[src/rtl/uart_pkt_parser.sv]
// Packet parser behind the UART receiver: finds the AA 55 header, checks the length and
// checksum, buffers the payload and releases it as a ready/valid stream once the frame is good.
module uart_pkt_parser #(
    parameter int MAX_LEN     = 16,
    parameter int TIMEOUT_CYC = 50000
) (
    input  logic       clk,
    input  logic       rst_n,
    input  logic [7:0] rx_data,
    input  logic       rx_valid,
    output logic [7:0] cmd,
    output logic [7:0] pld_data,
    output logic       pld_valid,
    input  logic       pld_ready,
    output logic       pld_last,
    output logic       frame_ok,
    output logic       frame_err,
    output logic [1:0] err_code,
    output logic       overrun
);

    // state | meaning
    // IDLE  | hunting for 0xAA
    // HDR2  | expecting 0x55 (0xAA keeps resyncing)
    // LEN   | length byte
    // CMD   | command byte
    // PLD   | payload bytes into the buffer
    // CHK   | checksum byte
    // DRAIN | streaming the buffered payload out
    typedef enum logic [2:0] {
        S_IDLE, S_HDR2, S_LEN, S_CMD, S_PLD, S_CHK, S_DRAIN
    } state_t;

    localparam int IDX_W = (MAX_LEN > 1) ? $clog2(MAX_LEN) : 1;
    localparam int TMO_W = $clog2(TIMEOUT_CYC + 1);
    localparam logic [7:0]       MAX_LEN_B = 8'(MAX_LEN);
    localparam logic [TMO_W-1:0] TMO_LOAD  = TMO_W'(TIMEOUT_CYC);
    localparam logic [IDX_W-1:0] IDX0      = '0;

    state_t           state;
    logic [7:0]       len;
    logic [7:0]       acc;
    logic [7:0]       cmd_sh;
    logic [7:0]       idx;
    logic [7:0]       rd;
    logic [7:0]       rd_nxt;
    logic [7:0]       len_m1;
    logic [TMO_W-1:0] tmo_cnt;
    logic             tmo_hit;
    logic             buf_we;
    logic [7:0]       buf_mem [MAX_LEN];

    assign tmo_hit = (tmo_cnt == '0);
    assign buf_we  = (state == S_PLD) && rx_valid && !tmo_hit;
    assign rd_nxt  = rd + 8'd1;
    assign len_m1  = len - 8'd1;

    // Payload storage carries no reset; its contents only matter between PLD and DRAIN.
    always_ff @(posedge clk) begin
        if (buf_we) begin
            buf_mem[idx[IDX_W-1:0]] <= rx_data;
        end
    end

    always_ff @(posedge clk or negedge rst_n) begin
        if (!rst_n) begin
            state     <= S_IDLE;
            len       <= '0;
            acc       <= '0;
            cmd_sh    <= '0;
            idx       <= '0;
            rd        <= '0;
            tmo_cnt   <= TMO_LOAD;
            cmd       <= '0;
            pld_data  <= '0;
            pld_valid <= 1'b0;
            pld_last  <= 1'b0;
            frame_ok  <= 1'b0;
            frame_err <= 1'b0;
            err_code  <= '0;
            overrun   <= 1'b0;
        end else begin
            frame_ok  <= 1'b0;
            frame_err <= 1'b0;
            overrun   <= 1'b0;
            case (state)
                S_IDLE: begin
                    tmo_cnt <= TMO_LOAD;
                    if (rx_valid && rx_data == 8'hAA) begin
                        state <= S_HDR2;
                    end
                end
                S_DRAIN: begin
                    tmo_cnt <= TMO_LOAD;
                    overrun <= rx_valid;
                    if (pld_ready) begin
                        if (pld_last) begin
                            pld_valid <= 1'b0;
                            pld_last  <= 1'b0;
                            state     <= S_IDLE;
                        end else begin
                            rd       <= rd_nxt;
                            pld_data <= buf_mem[rd_nxt[IDX_W-1:0]];
                            pld_last <= (rd_nxt == len_m1);
                        end
                    end
                end
                default: begin
                    // Expiry wins over a byte arriving in the same cycle; that byte is dropped.
                    if (tmo_hit) begin
                        frame_err <= 1'b1;
                        err_code  <= 2'd3;
                        state     <= S_IDLE;
                    end else if (rx_valid) begin
                        tmo_cnt <= TMO_LOAD;
                        case (state)
                            S_HDR2: begin
                                if (rx_data == 8'h55) begin
                                    state <= S_LEN;
                                end else if (rx_data != 8'hAA) begin
                                    state <= S_IDLE;
                                end
                            end
                            S_LEN: begin
                                if (rx_data == 8'h00 || rx_data > MAX_LEN_B) begin
                                    frame_err <= 1'b1;
                                    err_code  <= 2'd1;
                                    state     <= S_IDLE;
                                end else begin
                                    len   <= rx_data;
                                    acc   <= rx_data;
                                    state <= S_CMD;
                                end
                            end
                            S_CMD: begin
                                cmd_sh <= rx_data;
                                acc    <= acc + rx_data;
                                idx    <= '0;
                                state  <= S_PLD;
                            end
                            S_PLD: begin
                                acc <= acc + rx_data;
                                idx <= idx + 8'd1;
                                if (idx + 8'd1 == len) begin
                                    state <= S_CHK;
                                end
                            end
                            S_CHK: begin
                                if (rx_data == acc) begin
                                    frame_ok  <= 1'b1;
                                    cmd       <= cmd_sh;
                                    rd        <= '0;
                                    pld_data  <= buf_mem[IDX0];
                                    pld_valid <= 1'b1;
                                    pld_last  <= (len == 8'd1);
                                    state     <= S_DRAIN;
                                end else begin
                                    frame_err <= 1'b1;
                                    err_code  <= 2'd2;
                                    state     <= S_IDLE;
                                end
                            end
                            default: state <= S_IDLE;
                        endcase
                    end else begin
                        tmo_cnt <= tmo_cnt - TMO_W'(1);
                    end
                end
            endcase
        end
    end

endmodule

[config.mk]
export PLATFORM = asap7
export DESIGN_NAME = uart_pkt_parser
export DESIGN_NICKNAME = d
export VERILOG_FILES = /design/src/rtl/uart_pkt_parser.sv
export SDC_FILE = /design/constraint.sdc
export NUM_CORES = 1
export LEC_CHECK = 0
export ABC_AREA = 0
export BUFFER_PORTS_ARGS = -buffer_cell BUFx2_ASAP7_75t_R
export CORE_ASPECT_RATIO = 2
export CORE_MARGIN = 2
export CORE_UTILIZATION = 62
export CORNER = WC
export DETAILED_ROUTE_END_ITERATION = 6
export PLACE_DENSITY = 0.81
export SETUP_SLACK_MARGIN = 30.0
export SLEW_MARGIN = 10
export SYNTH_ARGS = -nofsm -noshare
export SYNTH_HDL_FRONTEND = slang
export SYNTH_SLANG_ARGS = --single-unit
[constraint.sdc]
# times in ps, capacitances in fF
create_clock -name clk -period 740 [get_ports clk]
set_clock_uncertainty 20 [all_clocks]
set_input_delay 185 -clock clk [delete_from_list [all_inputs] [get_ports clk]]
set_output_delay 185 -clock clk [all_outputs]
set_load 2 [all_outputs]
Word-level counts from Yosys, hierarchy flattened
Memories as Yosys holds them, arrays and structs flattened.
Index checks and enable logic that the tools add are counted.
{"block": "word_totals", "ram_bits": 128, "mem_count": 1, "regBits": 82, "inputBits": 12, "output_inout_bits": 23, "wordCells": 143}
{"name": "buf_mem", "words": 16, "word_bits": 8, "read_ports": 2, "rd_ports_with_merged_regs": 0, "wr": 1, "line": "51", "text": "logic [7:0] buf_mem [MAX_LEN];"}
{"block": "classes", "n_addsub": 5, "eq_ne": 24, "n_lt_le_gt_ge": 1, "bitwise": 4, "n_reduce_logical": 28, "mux": 65}
{"op": "$mux 8", "count": 13}
{"op": "$pmux 8 s2", "count": 4}
{"op": "$mux 16", "count": 3}
{"op": "$mux 3", "count": 9}
{"op": "$mux 1", "count": 25}
{"op": "$eq 8x8->1", "count": 3}
{"op": "$reduce_and 5->1", "count": 4}
{"op": "$add 8x1->8 const B", "count": 2}
{"op": "$logic_not 16->1", "count": 1}
{"op": "$sub 16x1->16 const B", "count": 1}
{"op": "$pmux 3 s5", "count": 1}
{"op": "$reduce_and 7->1", "count": 2}
{"op": "$ne 2x2->1 const B", "count": 6}
{"op": "$reduce_and 6->1", "count": 2}
{"op": "$reduce_bool 2->1", "count": 6}
{"op": "$mux 2", "count": 5}
{"op": "$eq 3x3->1 const B", "count": 3}
{"op": "$add 8x8->8", "count": 1}
{"op": "$eq 8x1->1 const B", "count": 1}
{"op": "$eq 8x7->1 const B", "count": 1}
{"op": "$eq 8x8->1 const B", "count": 1}
{"op": "$gt 8x5->1 const B", "count": 1}
{"op": "$logic_not 8->1", "count": 1}
{"op": "$ne 8x8->1 const B", "count": 1}
{"op": "19 further kinds", "count": 30}

Depth between registers and ports, before layout
{"block": "logic_depth", "ltp_word": 7, "mapped_depth": 11, "ltp_nobuf": 11}

Least setup slack after synthesis
No wires, ideal clock.
{"block": "synth_path", "kind": "in2reg", "from": "input port rx_data[0]", "to": "register acc[5]", "setup_time_ps": 40.8, "setup_slack_ps": 67.0, "arrival_ps": 612.2, "cell_stages": 11, "path_cell_list": "BUFx2 AND2x2 FAx1 INVx1 FAx1 INVx1 MAJx2 AO21x1 OR2x2 OA211x2 OAI22x1"}
{"block": "synth_between", "elab_chain_len": 4, "elab_cells_between_ends": 7}
{"element": "start: declaration", "line": "9", "text": "input logic [7:0] rx_data,"}
{"element": "$gt 8x5->1 / $logic_not 8->1 (equally long branches)", "line": "125", "text": "if (rx_data == 8'h00 || rx_data > MAX_LEN_B) begin"}
{"element": "$logic_or 1x1->1", "line": "125"}
{"element": "$ne 2x2->1 (no source line)"}
{"element": "$reduce_and 5->1 (no source line)"}
{"element": "end signal: assignment", "line": "131", "text": "acc <= rx_data;"}
{"element": "end signal: assignment", "line": "137", "text": "acc <= acc + rx_data;"}
{"element": "end signal: assignment", "line": "142", "text": "acc <= acc + rx_data;"}
{"element": "end: declaration", "line": "42", "text": "logic [7:0] acc;"}
Several ways; a longest one is shown, not always the timed one.
A chain may end at the register's enable or synchronous reset.

Final worst setup path
{"block": "layout_path", "from": "register state[2]", "to": "register pld_data[6]"}
{"block": "layout_between", "elab_chain_len": 3, "elab_cells_between_ends": 12}
{"element": "start: declaration", "line": "40", "text": "state_t state;"}
{"element": "start signal: assignment", "line": "67", "text": "state <= S_IDLE;"}
{"element": "start signal: assignment", "line": "90", "text": "state <= S_HDR2;"}
{"element": "start signal: assignment", "line": "100", "text": "state <= S_IDLE;"}
{"element": "$eq 3x3->1 (tied with other cells)", "line": "86", "text": "case (state)"}
{"element": "$ne 2x1->1 (no source line) (tied with other cells)"}
{"element": "$reduce_and 7->1 (no source line)"}
{"element": "end signal: assignment", "line": "103", "text": "pld_data <= buf_mem[rd_nxt[IDX_W-1:0]];"}
{"element": "end signal: assignment", "line": "153", "text": "pld_data <= buf_mem[IDX0];"}
{"element": "end: declaration", "line": "12", "text": "output logic [7:0] pld_data,"}
Several ways; a longest one is shown, not always the timed one.

==> results.md <==
* M4 GRT Util at 0.0162
* Multi-input logic area at 87.9 µm²
* Register area at between 60 and 70 µm²
* Worst hold slack at 56.8 ps
* Clk pin slew, worst setup/hold paths at between 20 and 30 ps
* Final Critical Period at ~660 ps
* Vias in the first global route at 10,100
* Pre-CTS WS at 39.0 ps
* Pins Over Slew Limit at 0
* Final setup violation count at 0
* Effective utilization at floorplan at 0.631
* First-pass GRT wire length at 5.19 mm
* Top_reg_cell synth: DFFHQNx1
* Pleak at ~2100 nW
* Post-synthesis async set-or-reset flop share at 0.390
* Filler instances at around 1,400
* Buf+Inv Stages, Crit Path at 1
* RSZ-0062 raised after global routing: false
* Max-cap violations at 0
* Chip width at 15.7 µm
* Synthesized flop and latch total at 210
* Worst-Skew Late Latency at 113 ps
* PD cells at 4430 mW/mm²
* Final Instance Count excl. Fillers at 1,456
* CTS Hold Bufs at 0
* Internal power at 0.545 mW
* Detailed Place HPWL at 2.35 mm
* Tot GR Track Use at 0.0896
* Area Growth Syn to Fin at 4.90%
* Clock root buffer: BUFx8
* Number of synthesis warnings at 1
* Slew headroom at 0.212
* CP endpoint kind: flip-flop
* Postcts setup bufs at 0
* Routability cong. at 0.597
* Final setup margin at 82.9 ps
* Die area at between 400 and 500 µm²
* Hold crit path type: reg2reg
* Cell chain of the critical path: INVx1 > AND3x1 > AND2x2 > AO21x2 > NAND2x1 > OA31x2
* Max stage delay on crit path at about 140 ps
* Top-Level Pins at 35
* Most frequent cells in the layout: 128 x DFFHQNx1, 117 x AO21x1, 114 x NAND2x1
* Syn avg cell area at approximately 0.14 µm²
* Final critical-path share of the clock period at 0.888
* CTS tree: built
* Share of power burned in registers at 0.446
* Worst r2r src: state[2]
* Clk buf depth at 3
* Port bufs at 34
* DIE HEIGHT at 27.4 µm
* Final hold viol count at 0
* Core area at 270 µm²
* Routed WL at 3.29 mm
* Total gr overflow at 0
* Max Fclk at ~1.5 GHz
* Cell count after synthesis at 1,218
* Antenna Cells at 0
* Leading cell type in the layout, fill and taps excluded: DFFHQNx1
* Final Util at 0.661
* Cell count after placement at 1,436
* Worst Path Required at 800 ps
* DR WL/cell at 2.26 µm
* Mapped Area at 170 µm²
* Max FO, Critical Path at 20
* Startpoint types: flip-flop
* Largest net degree at the start of global routing at 67
* Maximum VDD drop at 0.00208 V
* Fraction of layout cells with a size suffix above 1 at 0.302
* Logic pwr share at 0.305
* Sw Pwr at 0.243 mW
* Clk network pwr share at 0.250
* Routed vias at around 11,000
* Post-synth cell types at 56
* R2r setup slk at 83 ps
* GR M3 Demand/Resource at 0.193
* CP arrival at 717 ps
* H-Tree Depth at 1
* # DRC at 0
* Status: finished, final reports clean
* PostCTS Resize Cnt at 0
* HP Start: buf_mem[6][4]
* M2 usage at 0.212
* CP top delay family: simple AND/OR/NAND/NOR gates
* Clock Sinks at 210
* Num CTS Buffers at 12
* Initial DRC Count at 331
* CP max stage cell: DFFASRHQNx1
* DRT Pass-1 Iters at 4
* Setup total negative slack at 0 ps
* Rows at 86
* Kind of critical path: reg2reg
* Global route hottest layer: M2
* Register area share after synthesis at 0.402
* Nets at 1,292
* Sw frac at 0.308
* Worst Setup SP: state[2]
* Via density per instance at 7.76
* Worst Tran Pin Value at 252 ps
* Routed Antenna Nets at 0
-- path summary, 6_finish.rpt --
| check | endpoint | cells after the start |
|---|---|---|
| max | pld_data[6] | 6 |
| min | buf_mem[6][4] | 1 |
| max reg2reg | pld_data[6] | 6 |
| min reg2reg | buf_mem[6][4] | 1 |
| max in group asynchronous | rd[1] | 2 |
| min in group asynchronous | tmo_cnt[12] | 1 |
-- flip-flops by register name, indices dropped and copies added, names as in the netlist, 8 cells and up --
register	flops
pld_data	8
len	8
buf_mem	128
cmd	8
tmo_cnt	16
cmd_sh	8
acc	8
rd	8
idx	8
-- final cells by class --
class / count / area share
clock inverters: 3 / 0.00139
inverters: 77 / 0.0192
multi-input cells: 829 / 0.493
well taps: 172 / 0.0281
flip-flops and latches: 210 / 0.384
repair buffers: 66 / 0.0276
clock buffers: 17 / 0.0267
tie cells: 82 / 0.0201
-- per-stage QoR --
| stage | instance area (µm²) | total power, mW |
|---|---|---|
| floorplan | 174 | 0.574 |
| global placement | 173 | 0.593 |
| detailed placement | 173 | 0.597 |
| CTS | 178 | 0.789 |
| global route | 178 | 0.811 |
| finish | 178 | 0.790 |
-- worst register-to-register path, stage delays in order (launching register included) --
cell,delay (ps)
DFFASRHQNx1,139
INVx1,58
AND3x1,86
AND2x2,66
AO21x2,75
NAND2x1,105
OA31x2,77
-- layer usage --
layer | wire (µm) | up-vias
M1 | - | 4212
M6 | 0 | 0
M2 | 1190 | 6328
M5 | 37 | 0
M7 | 0 | -
M3 | 1710 | 727
M4 | 352 | 37
-- cells by family after synthesis --
kind of cell	after synthesis	share of synthesized area
AND/OR/NAND/NOR	401	0.220
AO/OA/AOI/OAI	379	0.251
flip-flops	210	0.402
buffers and inverters	178	0.0799
XOR/XNOR	43	0.0409
adder cells (fa/ha/maj)	6	0.00549
other	1	0.000257
-- power by group through the flow --
stage	registers (mW)	clock network [mW]	logic [mW]
6_report	0.352	0.197	0.241
5_1_grt	0.355	0.204	0.252
4_1_cts	0.352	0.197	0.240
3_5_place_dp	0.359	0	0.238
3_3_place_gp	0.358	0	0.235
2_1_floorplan	0.348	0	0.226
-- synth_stat cells, types with 4 or more instances --
cell type    instances  area (µm²)
MAJx2                4       0.525
DFFHQNx1           128        37.3
NOR2x1              91        7.96
AND3x1              27        2.36
DFFASRHQNx1         82        31.1
AOI22x1              6       0.875
OA31x2               7        1.53
AO32x1              16        1.87
OA21x2              85        8.68
NAND3x1              6       0.962
AO22x1               9        1.18
AND5x1               7       0.816
AND2x2              54        4.72
BUFx12f              7        1.84
AOI211x1             7        1.22
OA222x2              4       0.700
XNOR2x2             33        5.29
NAND2x1            114        9.97
INVx1               75        3.28
BUFx2               52        3.79
BUFx3               26        2.27
OR2x2               19        1.66
AOI21x1             16        1.87
AO21x2              23        2.35
OA22x2              16        2.33
OR4x1               13        1.33
AND4x1              17        1.74
AO221x1              8        1.17
AO21x1             117        10.2
OAI22x1              5       0.729
XNOR2x1              4       0.700
OR3x1               35        3.06
AO211x2              5        1.17
BUFx6f              13        1.90
OA211x2             28        3.27
OAI21x1             23        2.68
XOR2x2               6       0.962
Note: power is estimated with default switching activity, not from simulation.
